--- src/rtl/fm_arb_pkg.sv ---
// Shared constants, FSM state encoding and width helpers for the FM modulation source arbiter.
package fm_arb_pkg;

  typedef logic [1:0] fm_state_t;
  localparam fm_state_t IDLE   = 2'd0;
  localparam fm_state_t SWITCH = 2'd1;
  localparam fm_state_t LOCK   = 2'd2;

  localparam int          N_SRC_DEF     = 4;
  localparam logic [31:0] BASE_INC_DEF  = 32'h4000_0000;
  localparam logic [31:0] DEV_SCALE_DEF = 32'h0000_9A5E;
  localparam logic [31:0] SLEW_STEP_DEF = 32'h0001_0000;

  // Index width that stays legal for a single-source build.
  function automatic int idx_w(input int n);
    return (n > 1) ? $clog2(n) : 1;
  endfunction

  function automatic int cnt_w(input int max_val);
    return $clog2(max_val + 1);
  endfunction

endpackage

--- src/rtl/fm_src_activity.sv ---
// One modulation source: timeout counter that tracks activity plus the latched sample.
module fm_src_activity
  import fm_arb_pkg::*;
#(
  parameter int SAMPLE_W    = 16,
  parameter int TIMEOUT_CYC = 255
) (
  input  logic                       clk,
  input  logic                       rst_n,
  input  logic                       enable,
  input  logic                       valid,
  input  logic                       mask,
  input  logic signed [SAMPLE_W-1:0] src_sample,
  output logic signed [SAMPLE_W-1:0] held_sample,
  output logic                       active
);

  localparam int CW = cnt_w(TIMEOUT_CYC);

  logic [CW-1:0] cnt;

  // Stage p1: sample latch and countdown, visible to the arbiter one cycle after the strobe
  always_ff @(posedge clk or negedge rst_n) begin
    if (!rst_n) begin
      cnt         <= '0;
      held_sample <= '0;
    end else if (!enable || !mask) begin
      cnt <= '0;
    end else if (valid) begin
      cnt         <= CW'(TIMEOUT_CYC);
      held_sample <= src_sample;
    end else if (cnt != '0) begin
      cnt <= cnt - CW'(1);
    end
  end

  assign active = (cnt != '0);

endmodule

--- src/rtl/fm_mod_source_arbiter.sv ---
// N-source FM arbiter: priority select with hold-off, sample-to-increment scaling and switch slew.
// Define FM_ARB_SLEW_EN to glide phase_inc on switches; otherwise increments jump directly.
module fm_mod_source_arbiter
  import fm_arb_pkg::*;
#(
  parameter int               N_SRC       = N_SRC_DEF,
  parameter int               SAMPLE_W    = 16,
  parameter int               ACC_W       = 32,
  parameter int               TIMEOUT_CYC = 255,
  parameter int               HOLD_CYC    = 1024,
  parameter logic [ACC_W-1:0] BASE_INC    = ACC_W'(BASE_INC_DEF),
  parameter logic [ACC_W-1:0] DEV_SCALE   = ACC_W'(DEV_SCALE_DEF),
  parameter logic [ACC_W-1:0] SLEW_STEP   = ACC_W'(SLEW_STEP_DEF),
  localparam int              IDX_W       = idx_w(N_SRC)
) (
  input  logic                      clk,
  input  logic                      rst_n,
  input  logic                      enable,
  input  logic [N_SRC*SAMPLE_W-1:0] src_sample,
  input  logic [N_SRC-1:0]          src_valid,
  input  logic [N_SRC-1:0]          src_mask,
  output logic [ACC_W-1:0]          phase_inc,
  output logic                      phase_inc_valid,
  output logic [IDX_W-1:0]          active_src,
  output logic [N_SRC-1:0]          src_active
);

`ifdef FM_ARB_SLEW_EN
  localparam bit SLEW_ON = 1'b1;
`else
  localparam bit SLEW_ON = 1'b0;
`endif

  localparam int HW = cnt_w(HOLD_CYC);
  localparam int PW = SAMPLE_W + ACC_W + 1;
  localparam logic signed [ACC_W-1:0] STEP_S = SLEW_STEP;

  logic signed [SAMPLE_W-1:0] sample_p1 [N_SRC];
  fm_state_t                  state, state_n;
  logic [IDX_W-1:0]           low_idx, sel_n;
  logic                       any_active;
  logic [HW-1:0]              hold;
  logic [ACC_W-1:0]           tgt_cur, tgt_n, inc_n;

  for (genvar i = 0; i < N_SRC; i++) begin : g_src
    fm_src_activity #(
      .SAMPLE_W   (SAMPLE_W),
      .TIMEOUT_CYC(TIMEOUT_CYC)
    ) u_act (
      .clk        (clk),
      .rst_n      (rst_n),
      .enable     (enable),
      .valid      (src_valid[i]),
      .mask       (src_mask[i]),
      .src_sample (src_sample[i*SAMPLE_W +: SAMPLE_W]),
      .held_sample(sample_p1[i]),
      .active     (src_active[i])
    );
  end

  // Centre increment plus signed deviation; the Q16 product is floored and the sum wraps.
  function automatic logic [ACC_W-1:0] scale_target(input logic signed [SAMPLE_W-1:0] s);
    logic signed [PW-1:0] prod;
    prod = PW'(s) * PW'($signed({1'b0, DEV_SCALE}));
    return BASE_INC + ACC_W'(prod >>> 16);
  endfunction

  // One slew step toward goal along the shorter modular direction; lands on goal when close.
  function automatic logic [ACC_W-1:0] glide(input logic [ACC_W-1:0] cur, input logic [ACC_W-1:0] goal);
    logic signed [ACC_W-1:0] diff;
    diff = $signed(goal - cur);
    if (SLEW_ON && diff > STEP_S)  return cur + SLEW_STEP;
    if (SLEW_ON && diff < -STEP_S) return cur - SLEW_STEP;
    return goal;
  endfunction

  always_comb begin : prio
    any_active = |src_active;
    low_idx    = '0;
    for (int i = N_SRC - 1; i >= 0; i--) begin
      if (src_active[i]) low_idx = IDX_W'(i);
    end
  end

  always_comb begin : fsm_next
    state_n = state;
    sel_n   = active_src;
    tgt_cur = scale_target(sample_p1[active_src]);
    case (state)
      IDLE: begin
        if (any_active) begin
          state_n = SWITCH;
          sel_n   = low_idx;
        end
      end
      SWITCH, LOCK: begin
        if (!src_active[active_src]) begin
          state_n = any_active ? SWITCH : IDLE;
          if (any_active) sel_n = low_idx;
        end else if (state == SWITCH) begin
          if (glide(phase_inc, tgt_cur) == tgt_cur) state_n = LOCK;
        end else if (low_idx < active_src && hold == '0) begin
          state_n = SWITCH;
          sel_n   = low_idx;
        end
      end
      default: state_n = IDLE;
    endcase
    tgt_n = scale_target(sample_p1[sel_n]);
    if (state_n == IDLE)      inc_n = glide(phase_inc, BASE_INC);
    else if (state_n == LOCK) inc_n = tgt_n;
    else                      inc_n = glide(phase_inc, tgt_n);
  end

  // Stage p2: registered increment, selection and hold-off toward the modulator
  always_ff @(posedge clk or negedge rst_n) begin
    if (!rst_n) begin
      state           <= IDLE;
      active_src      <= '0;
      hold            <= '0;
      phase_inc       <= BASE_INC;
      phase_inc_valid <= 1'b0;
    end else if (!enable) begin
      state           <= IDLE;
      phase_inc       <= BASE_INC;
      phase_inc_valid <= 1'b0;
    end else begin
      state           <= state_n;
      active_src      <= sel_n;
      phase_inc       <= inc_n;
      phase_inc_valid <= (state_n != IDLE);
      if (state_n == LOCK && state != LOCK) hold <= HW'(HOLD_CYC);
      else if (hold != '0)                  hold <= hold - HW'(1);
    end
  end

endmodule

--- config.mk ---
export PLATFORM = asap7
export DESIGN_NAME = fm_mod_source_arbiter
export DESIGN_NICKNAME = d
export VERILOG_FILES = /design/src/rtl/fm_arb_pkg.sv /design/src/rtl/fm_src_activity.sv /design/src/rtl/fm_mod_source_arbiter.sv
export SDC_FILE = /design/constraint.sdc
export NUM_CORES = 1
export LEC_CHECK = 0
export BUFFER_PORTS_ARGS = -buffer_cell BUFx2_ASAP7_75t_R
export CAP_MARGIN = 0
export CORE_ASPECT_RATIO = 1.1
export CORE_MARGIN = 0.5
export CORE_UTILIZATION = 50
export CORNER = TC
export CTS_CLUSTER_DIAMETER = 10
export DETAILED_ROUTE_END_ITERATION = 7
export PLACE_DENSITY = 0.77
export SYNTH_ARGS = -nofsm -noshare
export SYNTH_HDL_FRONTEND = slang
export SYNTH_SLANG_ARGS = --single-unit
--- constraint.sdc ---
# times in ps, capacitances in fF
create_clock -name clk -period 1690 [get_ports clk]
set_clock_uncertainty 5 [all_clocks]
set_input_delay 169 -clock clk [delete_from_list [all_inputs] [get_ports clk]]
set_output_delay 169 -clock clk [all_outputs]
set_load 1 [all_outputs]
--- asap7_excerpts/config.mk ---
# Some lines of asap7/config.mk
# The design's config.mk overrides what is set with ?=.
export DONT_USE_CELLS          = *x1p*_ASAP7* *xp*_ASAP7*
export DONT_USE_CELLS          += SDF* ICG*
export IO_PLACER_H             ?= M4
export IO_PLACER_V             ?= M5
export PLACE_DENSITY ?= 0.60
export MIN_ROUTING_LAYER       ?= M2
export MIN_CLK_ROUTING_LAYER   ?= M4
export MAX_ROUTING_LAYER       ?= M7
--- asap7_excerpts/tech.lef ---
# Some lines of asap7/lef/asap7_tech_1x_201209.lef
LAYER M1
  TYPE ROUTING ;
  DIRECTION VERTICAL ;
  PITCH 0.036 ;
  WIDTH 0.018 ;
END M1
LAYER M2
  TYPE ROUTING ;
  DIRECTION HORIZONTAL ;
  WIDTH 0.018 ;
  PITCH 0.045 0.036 ;
END M2
LAYER M3
  TYPE ROUTING ;
  DIRECTION VERTICAL ;
  PITCH 0.036 ;
  WIDTH 0.018 ;
END M3
LAYER M4
  TYPE ROUTING ;
  DIRECTION HORIZONTAL ;
  PITCH 0.048 ;
  WIDTH 0.024 ;
END M4
LAYER M5
  TYPE ROUTING ;
  DIRECTION VERTICAL ;
  PITCH 0.048 ;
  WIDTH 0.024 ;
END M5
LAYER M6
  TYPE ROUTING ;
  DIRECTION HORIZONTAL ;
  PITCH 0.064 ;
  WIDTH 0.032 ;
END M6
LAYER M7
  TYPE ROUTING ;
  DIRECTION VERTICAL ;
  PITCH 0.064 ;
  WIDTH 0.032 ;
  TYPE ROUTING ;
  DIRECTION VERTICAL ;
END M7
# Some lines of asap7/lef/asap7sc7p5t_28_R_1x_220121a.lef
SITE asap7sc7p5t
  CLASS CORE ;
  SIZE 0.054 BY 0.270 ;
END asap7sc7p5t
--- asap7_excerpts/setRC.tcl ---
# Some lines of asap7/setRC.tcl
# kohm/um and fF/um, for estimates until the routed wires are extracted.
set_layer_rc -layer M2 -resistance 4.62311E-02 -capacitance 1.84542E-01
set_layer_rc -layer M3 -resistance 3.63251E-02 -capacitance 1.53955E-01
set_layer_rc -layer M4 -resistance 2.03083E-02 -capacitance 1.89434E-01
set_layer_rc -layer M5 -resistance 1.93005E-02 -capacitance 1.71593E-01
set_layer_rc -layer M6 -resistance 1.18619E-02 -capacitance 1.76146E-01
set_layer_rc -layer M7 -resistance 1.25311E-02 -capacitance 1.47030E-01
set_wire_rc -signal -resistance 3.23151E-02 -capacitance 1.73323E-01
set_wire_rc -clock -resistance 5.13971E-02 -capacitance 1.44549E-01
--- asap7_excerpts/cells.lib ---
/* Parts of the Liberty data used for synthesis and timing (excerpt, values as in the source). It
   holds, for a selection of cell families, the type with the most instances after synthesis (run
   1). It also covers part of the worst setup path after layout (run 1). Delay tables are given for
   some arcs of that path, cut to the rows and columns near its slews and loads. Where several
   tables fit an arc's edges, the slowest sets its delay; tables that set no delay on this path are
   left out. All files have the units and conditions of the first. Other cells, attributes and
   tables are omitted. */
/* asap7/lib/NLDM/asap7sc7p5t_AO_RVT_TT_nldm_211120.lib.gz */
library (asap7sc7p5t_AO_RVT_TT_nldm_211120) {
  delay_model : table_lookup;
  capacitive_load_unit (1,ff);
  leakage_power_unit : "1pW";
  time_unit : "1ps";
  voltage_unit : "1V";
  nom_temperature : 25;
  nom_voltage : 0.7;
  operating_conditions (PVT_0P7V_25C) {
    process : 1;
    temperature : 25;
    voltage : 0.7;
  }
  lu_table_template (delay_template_7x7_x1) {
    variable_1 : input_net_transition;
    variable_2 : total_output_net_capacitance;
  }
  cell (AO21x1_ASAP7_75t_R) {
    area : 0.08748;
    leakage_power () {
      value : 121.333;
    }
    pin (Y) {
      direction : output;
      function : "(A1 * A2) + (B)";
      timing () {
        related_pin : "B";
        timing_sense : positive_unate;
        timing_type : combinational;
        when : "(!A1 * A2)";
        cell_fall (delay_template_7x7_x1) {
          index_1 ("5, 10, 20");
          index_2 ("11.52, 23.04");
          values ( \
            "57.5879, 94.9455", \
            "58.8442, 96.2096", \
            "61.4042, 98.7667" \
          );
        }
      }
    }
    pin (A1) {
      direction : input;
      capacitance : 0.556025;
    }
    pin (A2) {
      direction : input;
      capacitance : 0.57002;
    }
    pin (B) {
      direction : input;
      capacitance : 0.570737;
    }
  }
}
/* asap7/lib/NLDM/asap7sc7p5t_INVBUF_RVT_TT_nldm_220122.lib.gz */
library (asap7sc7p5t_INVBUF_RVT_TT_nldm_211120) {
  cell (INVx1_ASAP7_75t_R) {
    area : 0.04374;
    leakage_power () {
      value : 51.1588;
    }
    pin (Y) {
      direction : output;
      function : "!A";
    }
    pin (A) {
      direction : input;
      capacitance : 0.619928;
    }
  }
}
/* asap7/lib/NLDM/asap7sc7p5t_OA_RVT_TT_nldm_211120.lib.gz */
library (asap7sc7p5t_OA_RVT_TT_nldm_211120) {
  lu_table_template (delay_template_7x7_x1) {
    variable_1 : input_net_transition;
    variable_2 : total_output_net_capacitance;
  }
  cell (OA21x2_ASAP7_75t_R) {
    area : 0.10206;
    pin (Y) {
      direction : output;
      function : "(A1 * B) + (A2 * B)";
      timing () {
        related_pin : "A1";
        timing_sense : positive_unate;
        timing_type : combinational;
        cell_rise (delay_template_7x7_x1) {
          index_1 ("10, 20, 40");
          index_2 ("1.44, 2.88");
          values ( \
            "22.5516, 26.2269", \
            "25.8528, 29.4723", \
            "31.4207, 35.1185" \
          );
        }
      }
    }
    pin (A1) {
      direction : input;
      capacitance : 0.554684;
    }
    pin (A2) {
      direction : input;
      capacitance : 0.584891;
    }
    pin (B) {
      direction : input;
      capacitance : 0.572654;
    }
  }
}
/* asap7/lib/NLDM/asap7sc7p5t_SEQ_RVT_TT_nldm_220123.lib */
library (asap7sc7p5t_SEQ_RVT_TT_nldm_220123) {
  cell (DFFASRHQNx1_ASAP7_75t_R) {
    area : 0.37908;
    leakage_power () {
      value : 288.555;
    }
    pin (QN) {
      direction : output;
      function : "IQN";
    }
    pin (CLK) {
      direction : input;
      capacitance : 0.462899;
    }
    pin (D) {
      direction : input;
      capacitance : 0.561679;
    }
    pin (RESETN) {
      direction : input;
      capacitance : 0.73979;
    }
    pin (SETN) {
      direction : input;
      capacitance : 1.07945;
    }
    ff (IQN,IQNN) {
      clear : "!SETN";
      clocked_on : "CLK";
      next_state : "!D";
      preset : "!RESETN";
    }
  }
}
/* asap7/lib/NLDM/asap7sc7p5t_SIMPLE_RVT_TT_nldm_211120.lib.gz */
library (asap7sc7p5t_SIMPLE_RVT_TT_nldm_211120) {
  lu_table_template (delay_template_7x7_x1) {
    variable_1 : input_net_transition;
    variable_2 : total_output_net_capacitance;
  }
  cell (FAx1_ASAP7_75t_R) {
    area : 0.20412;
    leakage_power () {
      value : 212.189;
    }
    pin (CON) {
      direction : output;
      function : "(!A * !B) + (!A * !CI) + (!B * !CI)";
    }
    pin (SN) {
      direction : output;
      function : "(A * B * !CI) + (A * !B * CI) + (!A * B * CI) + (!A * !B * !CI)";
      timing () {
        related_pin : "B";
        timing_sense : non_unate;
        timing_type : combinational;
        cell_fall (delay_template_7x7_x1) {
          index_1 ("80, 160, 320");
          index_2 ("1.44, 2.88, 5.76");
          values ( \
            "73.4846, 101.631, 154.981", \
            "91.3901, 123.849, 180.847", \
            "116.304, 155.698, 223.472" \
          );
        }
      }
    }
    pin (A) {
      direction : input;
      capacitance : 1.82696;
    }
    pin (B) {
      direction : input;
      capacitance : 1.99671;
    }
    pin (CI) {
      direction : input;
      capacitance : 1.49446;
    }
  }
  cell (OR3x1_ASAP7_75t_R) {
    area : 0.08748;
    pin (Y) {
      direction : output;
      function : "(A) + (B) + (C)";
      timing () {
        related_pin : "B";
        timing_sense : positive_unate;
        timing_type : combinational;
        cell_fall (delay_template_7x7_x1) {
          index_1 ("5, 10, 20, 40");
          index_2 ("0.72, 1.44, 2.88");
          values ( \
            "27.4302, 31.0292, 36.947", \
            "28.5706, 32.1562, 38.094", \
            "30.9661, 34.5532, 40.4876", \
            "35.4464, 39.0772, 45.0603" \
          );
        }
      }
    }
    pin (A) {
      direction : input;
      capacitance : 0.591509;
    }
    pin (B) {
      direction : input;
      capacitance : 0.553062;
    }
    pin (C) {
      direction : input;
      capacitance : 0.553348;
    }
  }
}
# After elaboration in Yosys (flattened, before gate mapping)
# Index checks and enable logic that the tools add are counted.
[op_classes]
n_addsub = 6
multipliers = 1
magnitude_cmp = 3
eq_ne = 4
mux = 38
bitwise_logic = 5
n_reduce_logical = 32
[ops]
columns = ["cell", "n"]
rows = [
  ["8-bit two-way mux", 12],
  ["32-bit two-way mux", 2],
  ["31-bit by 32-bit adder with 32-bit output, first input constant", 1],
  ["16-bit binary-select mux with 2-bit select", 1],
  ["16-bit by 16-bit multiplier with 32-bit output, second input constant", 1],
  ["16-bit two-way mux", 2],
  ["8-bit nonzero test", 4],
  ["8-bit by 1-bit subtractor with 8-bit output, second input constant", 4],
  ["2-bit two-way mux", 13],
  ["11-bit two-way mux", 2],
  ["3-bit nonzero test", 4],
  ["11-bit logical NOT", 1],
  ["11-bit nonzero test", 1],
  ["11-bit by 1-bit subtractor with 11-bit output, second input constant", 1],
  ["2-bit AND reduction", 5],
  ["2-bit case mux with 2 select lines", 2],
  ["1-bit logical NOT", 5],
  ["2-bit equality test, second input constant", 2],
  ["2-bit logical NOT", 2],
  ["1-bit logical OR", 4],
  ["1-bit NOT", 4],
  ["2-bit nonzero test", 2],
  ["4-bit OR reduction", 1],
  ["3-bit >= comparator, second input constant", 1],
  ["other kinds (9)", 12],
]
[word_totals]
reg_bits = 144
word_cells = 102

# Logic depth before layout (Yosys ltp)
# Gate-level depths: netlist (run 1).
[depth]
ltp_word = 19
depth_mapped = 35
mapped_depth_nobuf = 31

# Cells and area by module
# Synthesis (run 1) repeated with hierarchy kept, for this count alone.
[hier_totals]
cells_unflattened = 1356
area_unflattened_um2 = 178.970
[by_module_without_submodules]
columns = ["module", "instances", "cells_per_inst", "area_each_um2", "seq_area_each_um2"]
rows = [
  ["fm_mod_source_arbiter", 1, 928, 110.968, 12.510],
  ["fm_src_activity", 4, 107, 17.000, 9.098],
]

# Worst setup path after synthesis (run 1)
# No wires, ideal clock.
[synth_path]
kind = "register to register"
from = "register g_src[3].u_act.cnt[3]"
to = "register phase_inc[10]"
setup_time_ps = 18.8
arrival_time_ps = 1231.6
required_ps = 1666.2
path_slack_ps = 434.6
stages_incl_launch_ff = 34
synth_period_minus_slack_ps = 1255.4
cell_sequence = "DFFASRHQNx1 AND5x2 AND4x2 AOI21x1 AO22x2 OA21x2 BUFx2 OR3x1 BUFx2 BUFx2 OA211x2 AO21x1 BUFx2 INVx1 FAx1 XOR2x2 AND3x1 INVx1 FAx1 INVx1 FAx1 FAx1 XOR2x2 NAND2x1 OR3x1 OR5x1 AO32x1 AO211x2 AO222x2 AO21x1 AO21x1 AO21x1 AOI21x1 OA21x2"
[synth_between]
elab_chain_cells = 19
elab_cells_between_ends = 30
cone_classes = "add/sub (1); mul (1); order compare (1); mux (22); bitwise (1); reduce/logical (4)"
[synth_lines]
columns = ["element", "line", "source"]
rows = [
  ["start: declaration", "fm_src_activity.sv:20", "logic [CW-1:0] cnt;"],
  ["start signal: assignment", "fm_src_activity.sv:30", "cnt <= CW'(TIMEOUT_CYC);"],
  ["start signal: assignment", "fm_src_activity.sv:33", "cnt <= cnt - CW'(1);"],
  ["8-bit nonzero test *", "fm_src_activity.sv:37", "assign active = (cnt != '0);"],
  ["2-bit two-way mux (4 in a row)", "fm_mod_source_arbiter.sv:81", "if (src_active[i]) low_idx = IDX_W'(i);"],
  ["2-bit < comparator", "fm_mod_source_arbiter.sv:102", "end else if (low_idx < active_src && hold == '0) begin"],
  ["1-bit logical AND", "fm_mod_source_arbiter.sv:102", ""],
  ["2-bit two-way mux", "fm_mod_source_arbiter.sv:102", ""],
  ["2-bit two-way mux", "fm_mod_source_arbiter.sv:100", "end else if (state == SWITCH) begin"],
  ["2-bit two-way mux", "fm_mod_source_arbiter.sv:97", "if (!src_active[active_src]) begin"],
  ["2-bit case mux with 2 select lines", "fm_mod_source_arbiter.sv:89", "case (state)"],
  ["2-bit NOT with 3-bit output (implied by the code)", "fm_mod_source_arbiter.sv:109", "tgt_n = scale_target(sample_p1[sel_n]);"],
  ["16-bit binary-select mux with 2-bit select", "fm_mod_source_arbiter.sv:109", ""],
  ["16-bit two-way mux (implied by the code) (2 in a row)", "fm_mod_source_arbiter.sv:109", ""],
  ["16-bit by 16-bit multiplier with 32-bit output", "fm_mod_source_arbiter.sv:64", "prod = PW'(s) * PW'($signed({1'b0, DEV_SCALE}));"],
  ["31-bit by 32-bit adder with 32-bit output", "fm_mod_source_arbiter.sv:65", "return BASE_INC + ACC_W'(prod >>> 16);"],
  ["32-bit two-way mux *", "fm_mod_source_arbiter.sv:110", "if (state_n == IDLE) inc_n = glide(phase_inc, BASE_INC);"],
  ["32-bit two-way mux *", "fm_mod_source_arbiter.sv:123", "end else if (!enable) begin"],
  ["end signal: assignment", "fm_mod_source_arbiter.sv:130", "phase_inc <= inc_n;"],
  ["end: declaration", "fm_mod_source_arbiter.sv:22", "output logic [ACC_W-1:0] phase_inc,"],
]
# Every way passes the cells marked *; elsewhere a longest branch is shown, timed or not. The select of a mux whose other input is x is not followed.
# A chain may end at the register's enable or synchronous reset.

# Worst setup path in the final report (run 1)
[layout_path]
from = "register g_src[2].u_act.cnt[1]"
to = "register phase_inc[10]"
[layout_between]
elab_chain_cells = 18
elab_cells_between_ends = 29
cone_classes = "add/sub (1); mul (1); order compare (1); mux (21); bitwise (1); reduce/logical (4)"
[layout_lines]
columns = ["element", "line"]
rows = [
  ["start: declaration", "fm_src_activity.sv:20"],
  ["start signal: assignment", "fm_src_activity.sv:30"],
  ["start signal: assignment", "fm_src_activity.sv:33"],
  ["8-bit nonzero test *", "fm_src_activity.sv:37"],
  ["2-bit two-way mux (3 in a row)", "fm_mod_source_arbiter.sv:81"],
  ["2-bit < comparator", "fm_mod_source_arbiter.sv:102"],
  ["1-bit logical AND", "fm_mod_source_arbiter.sv:102"],
  ["2-bit two-way mux", "fm_mod_source_arbiter.sv:102"],
  ["2-bit two-way mux", "fm_mod_source_arbiter.sv:100"],
  ["2-bit two-way mux", "fm_mod_source_arbiter.sv:97"],
  ["2-bit case mux with 2 select lines", "fm_mod_source_arbiter.sv:89"],
  ["2-bit NOT with 3-bit output (implied by the code)", "fm_mod_source_arbiter.sv:109"],
  ["16-bit binary-select mux with 2-bit select", "fm_mod_source_arbiter.sv:109"],
  ["16-bit two-way mux (implied by the code) (2 in a row)", "fm_mod_source_arbiter.sv:109"],
  ["16-bit by 16-bit multiplier with 32-bit output", "fm_mod_source_arbiter.sv:64"],
  ["31-bit by 32-bit adder with 32-bit output", "fm_mod_source_arbiter.sv:65"],
  ["32-bit two-way mux *", "fm_mod_source_arbiter.sv:110"],
  ["32-bit two-way mux *", "fm_mod_source_arbiter.sv:123"],
]
# Marks and branches as above.

# Cells and area after synthesis (run 1), for the excerpt's cell types
[synth_cell_usage]
columns = ["cell_type", "n", "total_area_um2"]
rows = [
  ["INVx1", 155, 6.780],
  ["DFFASRHQNx1", 129, 48.901],
  ["AO21x1", 119, 10.410],
  ["FAx1", 103, 21.024],
  ["OA21x2", 65, 6.634],
  ["OR3x1", 27, 2.362],
  ["types not in the excerpt (43)", 688, 75.758],
  ["all cells", 1286, 171.869],
]

# Slew, load and delay along the final worst setup path (run 1)
# Extracted parasitics: loads include the wires, and delays are computed at the effective capacitance, not at the whole load.
[layout_path_start]
kind = "register to register"
launch_clk_at_ps = 85.6
[layout_arcs]
columns = ["cell_type", "arc", "edge_in_out", "input_wire_delay_ps", "in_slew_ps", "fanout", "load_fF", "arc_delay_ps", "t_out_ps"]
rows = [
  ["DFFASRHQNx1", "CLK to QN", "rise to rise", 0.0, 16.2, 6, 5.59, 81.7, 167.3],
  ["AND5x2", "A to Y", "rise to rise", 0.9, 63.7, 7, 5.23, 52.5, 220.7],
  ["AND5x1", "E to Y", "rise to rise", 0.4, 34.0, 2, 1.59, 47.9, 269.0],
  ["OR3x1", "B to Y", "rise to rise", 0.1, 24.3, 4, 3.30, 30.0, 299.1],
  ["AO21x1", "A2 to Y", "rise to rise", 0.3, 33.4, 9, 11.28, 65.8, 365.2],
  ["AND3x1", "A to Y", "rise to rise", 2.0, 107.7, 2, 1.46, 44.7, 411.8],
  ["OR3x1", "C to Y", "rise to rise", 0.1, 20.9, 22, 17.36, 83.4, 495.3],
  ["NAND2x1", "B to Y", "rise to fall", 1.6, 164.7, 1, 0.49, 17.0, 513.8],
  ["OA211x2", "B to Y", "fall to fall", 0.0, 27.6, 1, 0.78, 41.2, 555.0],
  ["AO21x1", "B to Y", "fall to fall", 0.1, 16.3, 15, 14.15, 67.2, 622.3],
  ["INVx1", "A to Y", "fall to rise", 4.0, 107.4, 6, 7.73, 69.9, 696.2],
  ["FAx1", "B to SN", "rise to fall", 1.0, 91.4, 7, 5.54, 151.6, 848.8],
  ["(+5 left out)", "n/a", "n/a", "n/a", "n/a", "n/a", "n/a", "n/a", "n/a"],
  ["XOR2x2", "A to Y", "rise to rise", 0.2, 55.0, 1, 1.17, 31.1, 1160.8],
  ["NAND2x1", "B to Y", "rise to fall", 0.1, 12.3, 3, 2.01, 12.5, 1173.5],
  ["OR3x1", "B to Y", "fall to fall", 0.2, 16.7, 1, 0.64, 29.8, 1203.4],
  ["OR5x1", "E to Y", "fall to fall", 0.1, 11.5, 1, 0.57, 45.8, 1249.3],
  ["AO32x1", "B1 to Y", "fall to fall", 0.1, 16.1, 1, 1.18, 33.5, 1282.8],
  ["AO211x2", "C to Y", "fall to fall", 0.2, 15.9, 3, 1.83, 26.5, 1309.5],
  ["AO222x2", "C1 to Y", "fall to fall", 0.1, 12.7, 1, 0.62, 39.0, 1348.6],
  ["AO21x1", "A1 to Y", "fall to fall", 0.0, 14.7, 2, 1.75, 26.8, 1375.5],
  ["AO21x1", "A2 to Y", "fall to fall", 0.1, 16.9, 2, 1.98, 27.2, 1402.8],
  ["AO21x1", "A2 to Y", "fall to fall", 0.4, 18.7, 2, 1.68, 26.8, 1430.0],
  ["AOI21x1", "A2 to Y", "fall to rise", 0.1, 16.4, 1, 0.73, 13.3, 1443.4],
  ["OA21x2", "A1 to Y", "rise to rise", 0.1, 18.1, 1, 0.67, 23.3, 1466.7],
]
[layout_capture]
arrival_time_ps = 1466.8
required_ps = 1751.4
path_slack_ps = 284.7

==> flow_summary.ini, run 1 <==
[timing]
finalCritPeriodShare_pct = 83.2
worst_slew_margin_rel_pct = 19.0
period_minus_slack_ps = 1405
fmax_mhz = 712
setup_viol = 0
hold_viol_final = 0
rsz0062_at_grt = no
worst_pin_slew_ps = 259
tns_ps = 0
maxSlewViolCount = 0

[outcome]
status = finished, final reports clean

[global_route]
grt_pass1_wl_um = 5220
overflow = 0
first_global_vias = 10900
grt_max_degree = 83
grt_use_total_pct = 10.5

[synth]
syn_avg_cell_area_um2 = 0.134
ys.flop_type = DFFASRHQNx1
netlist_area_um2 = 172
async_flop_share_pct = 100
ys_warn_count = 1
yosysSeqAreaShare_pct = 28.5
ys_ff_latch = 129
synth_cells = 1286
yosysUniqueCellTypes = 49

[flow_run]
cap_violations = 0

[cts]
cts_max_path_buffers = 2
cts_buffers = 17
cts_setup_buffers = 0
cts_resized = 0
clock_sinks = 129
cts_tree = built
htreeDepth = 4
clk_pin_slew_ps = 16
clock_latency_ps = 86
cts_root_buf = BUFx4
cts_hold_buf = 0

[critical_path]
slowest_stage = FAx1
cpPeakStageDelay_ps = 152
worst_setup_path_end_kind = flop
reg2reg_setup_slack_ps = 285
worstPathArrival_ps = 1467
worstSetupPathType = reg -> reg
path_max_fanout = 22
r2r-start = g_src[2].u_act.cnt[1]
start_kind = flop
crit_path_frequent_cell = AO21x1
cp_data_required_time_ps = 1751
cp.buffers_inverters = 1
r2r_end = phase_inc[10]
critical-path-top-delay-family = simple AND/OR/NAND/NOR gates
r2r_cells = 28

[layout]
final_area_um2 = 190
final_cell_mix = INVx1 (155), DFFASRHQNx1 (129), TIEHIx1 (129), AO21x1 (119), BUFx2 (112)
final_common_cell = INVx1
fin_cells = 1633
syn_to_final_growth_pct = 10.6
antenna_cells = 0
nets = 1657
drive_above_1_share_pct = 35.4
post-route-util_pct = 56.3
nFillCells = 1700

[worst_hold_path]
min_path_type = reg -> reg
holdPathStages = 1
whs_endpoint = hold[10]
holdCritStartpoint = hold[10]

[place]
io_buffers = 112
gp_congestion = 0.591
dp.final_hpwl_um = 2500
placed_cell_area_um2 = 185
placed_cells = 1602

[detailed_routing]
drt-total-wl_um = 3140
drt_iter0_markers = 286
ant_nets = 0
post-route-drc-count = 0
via_count = 11500
detail_route.vias_per_cell = 7.02
dr.pass1.iters = 4
post_drt_wl_per_cell_um = 1.92

[floorplan]
fp.dieH_um = 20.4
rows = 71
die_w_um = 18.7
die_area_um2 = 382
core_um2 = 337
io-pin-count = 114
initial_core_util_pct = 50.9
==> cell families after synthesis <==
logic type      Yosys count  synth area share (%)
compound gates          273                  17.6
xor+xnor                116                  10.9
fa+ha+maj               127                  14.1
buf+inv                 232                  7.30
flops                   129                  28.5
other cells               2                0.0509
simple gates            407                  21.7
==> cell usage after synthesis, drive strengths merged, types with 5 or more instances <==
| master | instances | area, um2 |
|---|---|---|
| INV | 160 | 7.16 |
| DFFASRHQN | 129 | 48.9 |
| AO21 | 119 | 10.4 |
| FA | 103 | 21.0 |
| AND2 | 91 | 8.08 |
| NOR2 | 84 | 7.35 |
| NAND2 | 82 | 7.29 |
| XNOR2 | 80 | 12.9 |
| BUF | 72 | 5.39 |
| OA21 | 65 | 6.63 |
| AND3 | 45 | 3.95 |
| OR2 | 38 | 3.32 |
| XOR2 | 36 | 5.77 |
| OR3 | 28 | 2.46 |
| AOI21 | 27 | 3.15 |
| AND4 | 24 | 2.46 |
| MAJ | 24 | 3.15 |
| OA211 | 14 | 1.63 |
| AO31 | 12 | 2.80 |
| OA31 | 9 | 1.97 |
| OAI21 | 8 | 0.933 |
| AND5 | 6 | 1.05 |
| AO32 | 6 | 0.700 |
| AOI22 | 5 | 0.729 |
==> sequential cells by signal, summed over array words and instances (netlist names) <==
signal and cells:
g_src.u_act.held_sample 64, g_src.u_act.cnt 32, phase_inc 17, hold 11
active_src 2, state 2, phase_inc_valid 1
==> worst reg2reg max path, delay by kind of cell, from the launching register on <==
kind	cells	stage delay (ps)
AO/OA/AOI/OAI	11	392
XOR/XNOR	2	88
adder cells (fa/ha/maj)	3	301
buffers and inverters	1	74
flip-flops	1	82
AND/OR/NAND/NOR	11	445
==> routing by layer <==
metal	global-route usage (%)	wire, um	up-vias
M1	-	-	4198
M2	24.0	1080	6499
M3	23.1	1690	691
M4	2.21	318	70
M5	1.93	50	0
M6	0	0	0
M7	0	0	-
==> metrics by stage <==
step | setup slack (ps) | hold slack (ps)
final | 285 | 58.6
after global routing | 236 | 61.8
after CTS | 293 | 59.2
after detailed placement | 305 | 58.9
after global placement | 339 | 57.8
after floorplan | 435 | 55.2
==> area by class of cell <==
| type | instances | area [um2] | area share, % |
|---|---|---|---|
| well taps | 142 | 4.14 | 2.18 |
| repair buffers | 118 | 8.76 | 4.61 |
| flip-flops and latches | 129 | 48.9 | 25.7 |
| inverters | 160 | 7.16 | 3.77 |
| multi-input cells | 923 | 110 | 58.0 |
| tie cells | 130 | 5.69 | 2.99 |
| clock inverters | 13 | 1.71 | 0.897 |
| clock buffers | 18 | 3.44 | 1.81 |
==> how the worst max path moves through the flow <==
stage                                      from       endpoint  slack (ps)  cells past startpoint
final                     g_src[2].u_act.cnt[1]  phase_inc[10]         285                     28
after global routing      g_src[2].u_act.cnt[1]  phase_inc[10]         236                     28
after CTS                 g_src[2].u_act.cnt[1]  phase_inc[10]         293                     28
after detailed placement  g_src[2].u_act.cnt[1]  phase_inc[10]         305                     28
after global placement    g_src[2].u_act.cnt[1]  phase_inc[10]         339                     28
after floorplan           g_src[3].u_act.cnt[3]  phase_inc[10]         435                     33
Power of run 1 is left out: the tool's default activity adds up to more than one toggle a clock period on the data nets, which glitch-free logic cannot reach.
==> run 2, diff against run 1 <==
clock period = 1440 ps   (was 1690 ps; I/O delays follow)
==> run 2 against run 1 <==
Die area unchanged. Hold slack worse by 0.31 ps. Final cell count up 0.31%. First-iteration DRC count up 30%. Wire length down 0.54%. Clock-buffer cell count up 1. Sequential share of layout area about the same. Via count down 0.28%. Non-clock buffer count up 4. Critical path depth up 3.
==> flow_summary.ini, run 2 (synthesis gave the netlist of run 1 again) <==
[outcome]
status = finished, final reports clean

[floorplan]
die_area_um2 = 382
io-pin-count = 114
core_um2 = 337
initial_core_util_pct = 50.9
fp.dieH_um = 20.4
die_w_um = 18.7
rows = 71

[worst_hold_path]
min_path_type = reg -> reg
holdCritStartpoint = hold[10]
whs_endpoint = hold[10]
holdPathStages = 1

[cts]
cts_hold_buf = 0
clock_latency_ps = 94
cts_tree = built
cts_max_path_buffers = 2
htreeDepth = 4
clk_pin_slew_ps = 16
clock_sinks = 129
cts_resized = 0
cts_setup_buffers = 0
cts_buffers = 17
cts_root_buf = BUFx4

[layout]
syn_to_final_growth_pct = 10.8
drive_above_1_share_pct = 35.6
regMostFlops = g_src.u_act.held_sample
nFillCells = 1646
largest_registers = g_src.u_act.held_sample (64), g_src.u_act.cnt (32), phase_inc (17)
largest_reg_flops = 64
nets = 1661
fin_cells = 1638
final_cell_mix = INVx1 (155), DFFASRHQNx1 (129), TIEHIx1 (129), AO21x1 (119), BUFx2 (113)
post-route-util_pct = 56.4
antenna_cells = 0
final_common_cell = INVx1

[critical_path]
path_max_fanout = 15
worstSetupPathType = reg -> reg
start_kind = flop
cpPeakStageDelay_ps = 105
critical-path-top-delay-family = simple AND/OR/NAND/NOR gates
crit_path_start = g_src[2].u_act.cnt[3]
slowest_stage = FAx1
r2r_cells = 31
cp_data_required_time_ps = 1498
r2r-start = g_src[2].u_act.cnt[3]
worst_setup_path_end_kind = flop
worstPathArrival_ps = 1415
cp.buffers_inverters = 4
reg2reg_setup_slack_ps = 84
r2r_end = phase_inc[10]
crit_path_frequent_cell = AO21x1

[detailed_routing]
m2_length_um = 1070
post-route-drc-count = 0
via_count = 11400
drt_iter0_markers = 371
post_drt_wl_per_cell_um = 1.91
detail_route.vias_per_cell = 6.98
top_layer = M5
drt-total-wl_um = 3120
wl_m4_um = 328
m3WireLength_um = 1670
dr.pass1.iters = 4
ant_nets = 0

[global_route]
overflow = 0
grt_use_total_pct = 10.5
grt_max_degree = 75
first_global_vias = 10800
grt_pass1_wl_um = 5200

[timing]
holdWs_ps = 58.3
worst_pin_slew_ps = 257
fmax_mhz = 737
setup_viol = 0
worst_slew_margin_rel_pct = 19.5
finalCritPeriodShare_pct = 94.2
tns_ps = 0
maxSlewViolCount = 0
rsz0062_at_grt = no
hold_viol_final = 0
period_minus_slack_ps = 1356

[place]
gp_congestion = 0.613
placed_cells = 1606
dp.final_hpwl_um = 2530
io_buffers = 112

[flow_run]
cap_violations = 0
==> run 2: layout make-up <==
| class | instances | area, um2 | share of cell area, % |
|---|---|---|---|
| timing repair buffer | 122 | 9.05 | 4.75 |
| tap | 142 | 4.14 | 2.17 |
| clock inverter | 13 | 1.69 | 0.888 |
| inverter | 160 | 7.16 | 3.76 |
| sequential | 129 | 48.9 | 25.7 |
| multi-input combinational | 923 | 110 | 57.9 |
| tie | 130 | 5.69 | 2.99 |
| clock buffer | 19 | 3.51 | 1.84 |
==> run 2: worst max path at each step <==
stage               endpoint  depth (start not counted)
2_1_floorplan  phase_inc[10]                         33
3_3_place_gp   phase_inc[11]                         28
3_5_place_dp   phase_inc[10]                         31
4_1_cts        phase_inc[10]                         31
5_1_grt        phase_inc[10]                         30
6_report       phase_inc[10]                         31
==> run 2: stage by stage <==
stage | instance area, um2 | setup slack [ps]
floorplan | 177 | 185
global placement | 185 | 121
detailed placement | 185 | 102
CTS | 190 | 97.0
global route | 190 | 38.7
finish | 190 | 83.6
==> run 2: layer usage <==
metal / vias to the layer above / GRT usage (%)
M6: 0 / 0
M3: 743 / 22.5
M7: - / 0
M1: 4203 / -
M2: 6401 / 24.2
M5: 0 / 2.04
M4: 79 / 2.20
Power of run 2 is left out for the same reason.
==> run 3, diff against run 2 <==
PLACE_DENSITY = 0.76   (was 0.77)
SYNTH_HIERARCHICAL = 1   (was unset)
SYNTH_MINIMUM_KEEP_SIZE = 0   (was unset)
==> run 3 against run 2 <==
Sequential share of layout area down 0.97 points. Design area grew 3.9%. Hold slack got worse by 2.2 ps. First-iteration DRC count fell by 17%. Non-clock buffer count up 1. Synthesized area grew 4.1%. Flip-flop and latch count stayed put. Die area increased by 3.9%. Worst setup slack better by 43 ps. Fmax up 3.3%.
==> flow_summary.ini, run 3 <==
[layout]
seq_area_um2 = 48.9
regMostFlops = g_src.u_act/held_sample
final_cell_mix = INVx1 (213), DFFASRHQNx1 (129), TIEHIx1 (129), BUFx2 (112), FAx1 (103)
largest_registers = g_src.u_act/held_sample (64), g_src.u_act/cnt (32), phase_inc (17)
nets = 1734
antenna_cells = 0
final_common_cell = INVx1
syn_to_final_growth_pct = 10.6
nFillCells = 1791
multi_input_area_um2 = 115
largest_reg_flops = 64
drive_above_1_share_pct = 33.8

[detailed_routing]
m2_length_um = 1190
post-route-drc-count = 0
drt-total-wl_um = 3150
post_drt_wl_per_cell_um = 1.83
ant_nets = 0
dr.pass1.iters = 4
m3WireLength_um = 1580
wl_m4_um = 323
detail_route.vias_per_cell = 6.82
via_count = 11700
drt_iter0_markers = 309

[floorplan]
die_area_um2 = 397
fp.dieH_um = 20.8
io-pin-count = 114
core_um2 = 354
initial_core_util_pct = 50.5
die_w_um = 19.0
rows = 73

[global_route]
grt_use_m2_pct = 24.9
groute.layer.m3.usage_pct = 20.1
first_global_vias = 11100
overflow = 0
grt_pass1_wl_um = 5300
top_usage_layer = M2
grt_use_total_pct = 10.1
grt_max_degree = 64
globalRoutem4Util_pct = 2.80

[cts]
cts_hold_buf = 0
cts_max_path_buffers = 2
clock_sinks = 129
cts_root_buf = BUFx4
cts_setup_buffers = 0
cts_resized = 0
clk_pin_slew_ps = 16
cts_tree = built
cts_buffers = 17
htreeDepth = 4
clock_latency_ps = 88

[timing]
tns_ps = 0
finalCritPeriodShare_pct = 91.2
worst_pin_slew_ps = 212
rsz0062_at_grt = no
fmax_mhz = 761
maxSlewViolCount = 0
worst_slew_margin_rel_pct = 33.7
period_minus_slack_ps = 1313
setup_viol = 0
hold_viol_final = 0

[synth]
yosysTopAreaCellShare_pct = 27.3
ys_ff_latch = 129
async_flop_share_pct = 100
synth_area_leaders = DFFASRHQNx1 (27%), FAx1 (12%), XNOR2x2 (6.8%)
synth_most_common_cell = INVx1
ys_warn_count = 36
post-synth-top-area-cell = DFFASRHQNx1
yosys-top-cells-count = INVx1 (213), DFFASRHQNx1 (129), FAx1 (103), NOR2x1 (97), AO21x1 (96)
ys.flop_type = DFFASRHQNx1
netlist_area_um2 = 179
yosysSeqAreaShare_pct = 27.3
synth_cells = 1356
syn_avg_cell_area_um2 = 0.132
yosysUniqueCellTypes = 46

[place]
gp_congestion = 0.575
io_buffers = 112
dp.final_hpwl_um = 2540

[critical_path]
critical-path-top-delay-family = simple AND/OR/NAND/NOR gates
slowest_stage = FAx1
cp_data_required_time_ps = 1499
path_max_fanout = 23
cpPeakStageDelay_ps = 99
start_kind = flop
worst_setup_path_end_kind = flop
worstPathArrival_ps = 1372
cp.buffers_inverters = 3
worstSetupPathType = reg -> reg

[outcome]
status = finished, final reports clean

[worst_hold_path]
min_path_type = reg -> reg

[flow_run]
cap_violations = 0
-- run 3: worst paths after layout --
kind | from | end | slack, ps | depth (start not counted)
max in group asynchronous | rst_n | g_src[0].u_act/held_sample[10] | 1199 | 2
hold / removal | hold[3] | hold[3] | 56 | 1
min in group asynchronous | rst_n | g_src[2].u_act/cnt[4] | 68 | 1
setup reg to reg | g_src[2].u_act/cnt[0] | phase_inc[14] | 127 | 29
setup / recovery | g_src[2].u_act/cnt[0] | phase_inc[14] | 127 | 29
hold reg to reg | hold[3] | hold[3] | 56 | 1
-- run 3: cell families after synthesis --
| group | Yosys count | synth area share (%) |
|---|---|---|
| flops | 129 | 27.3 |
| compound gates | 255 | 16.8 |
| other cells | 6 | 0.147 |
| simple gates | 432 | 22.9 |
| fa+ha+maj | 126 | 13.4 |
| buf+inv | 285 | 8.35 |
| xor+xnor | 123 | 11.0 |
-- run 3: routing by layer --
layer  share of wire, %  vias up
M6                    0        0
M4                   10       58
M5                  1.5        3
M3                   50      667
M1                    -     4420
M7                    0        -
M2                   38     6551
-- run 3: layout make-up --
| type | instances | area share (%) |
|---|---|---|
| Timing Repair Buffer | 123 | 4.62 |
| Inverter | 219 | 4.88 |
| Tie cell | 130 | 2.87 |
| Clock buffer | 20 | 1.93 |
| Tap cell | 146 | 2.15 |
| Clock inverter | 12 | 0.818 |
| Multi-Input combinational cell | 936 | 58.0 |
| Sequential cell | 129 | 24.7 |
-- run 3: through the flow --
stage | setup WS (ps) | util [%] | hold slack [ps] | area [um2] | cells
4_1_cts | 122 | 55.9 | 56.1 | 198 | 1715
3_5_place_dp | 130 | 54.3 | 55.4 | 193 | 1683
3_3_place_gp | 155 | 54.3 | 55.5 | 193 | 1683
5_1_grt | 79.3 | 55.9 | 56.8 | 198 | 1715
6_report | 127 | 55.9 | 56.1 | 198 | 1715
2_1_floorplan | 124 | - | 53.0 | 184 | 1480
Power of run 3 is left out for the same reason.
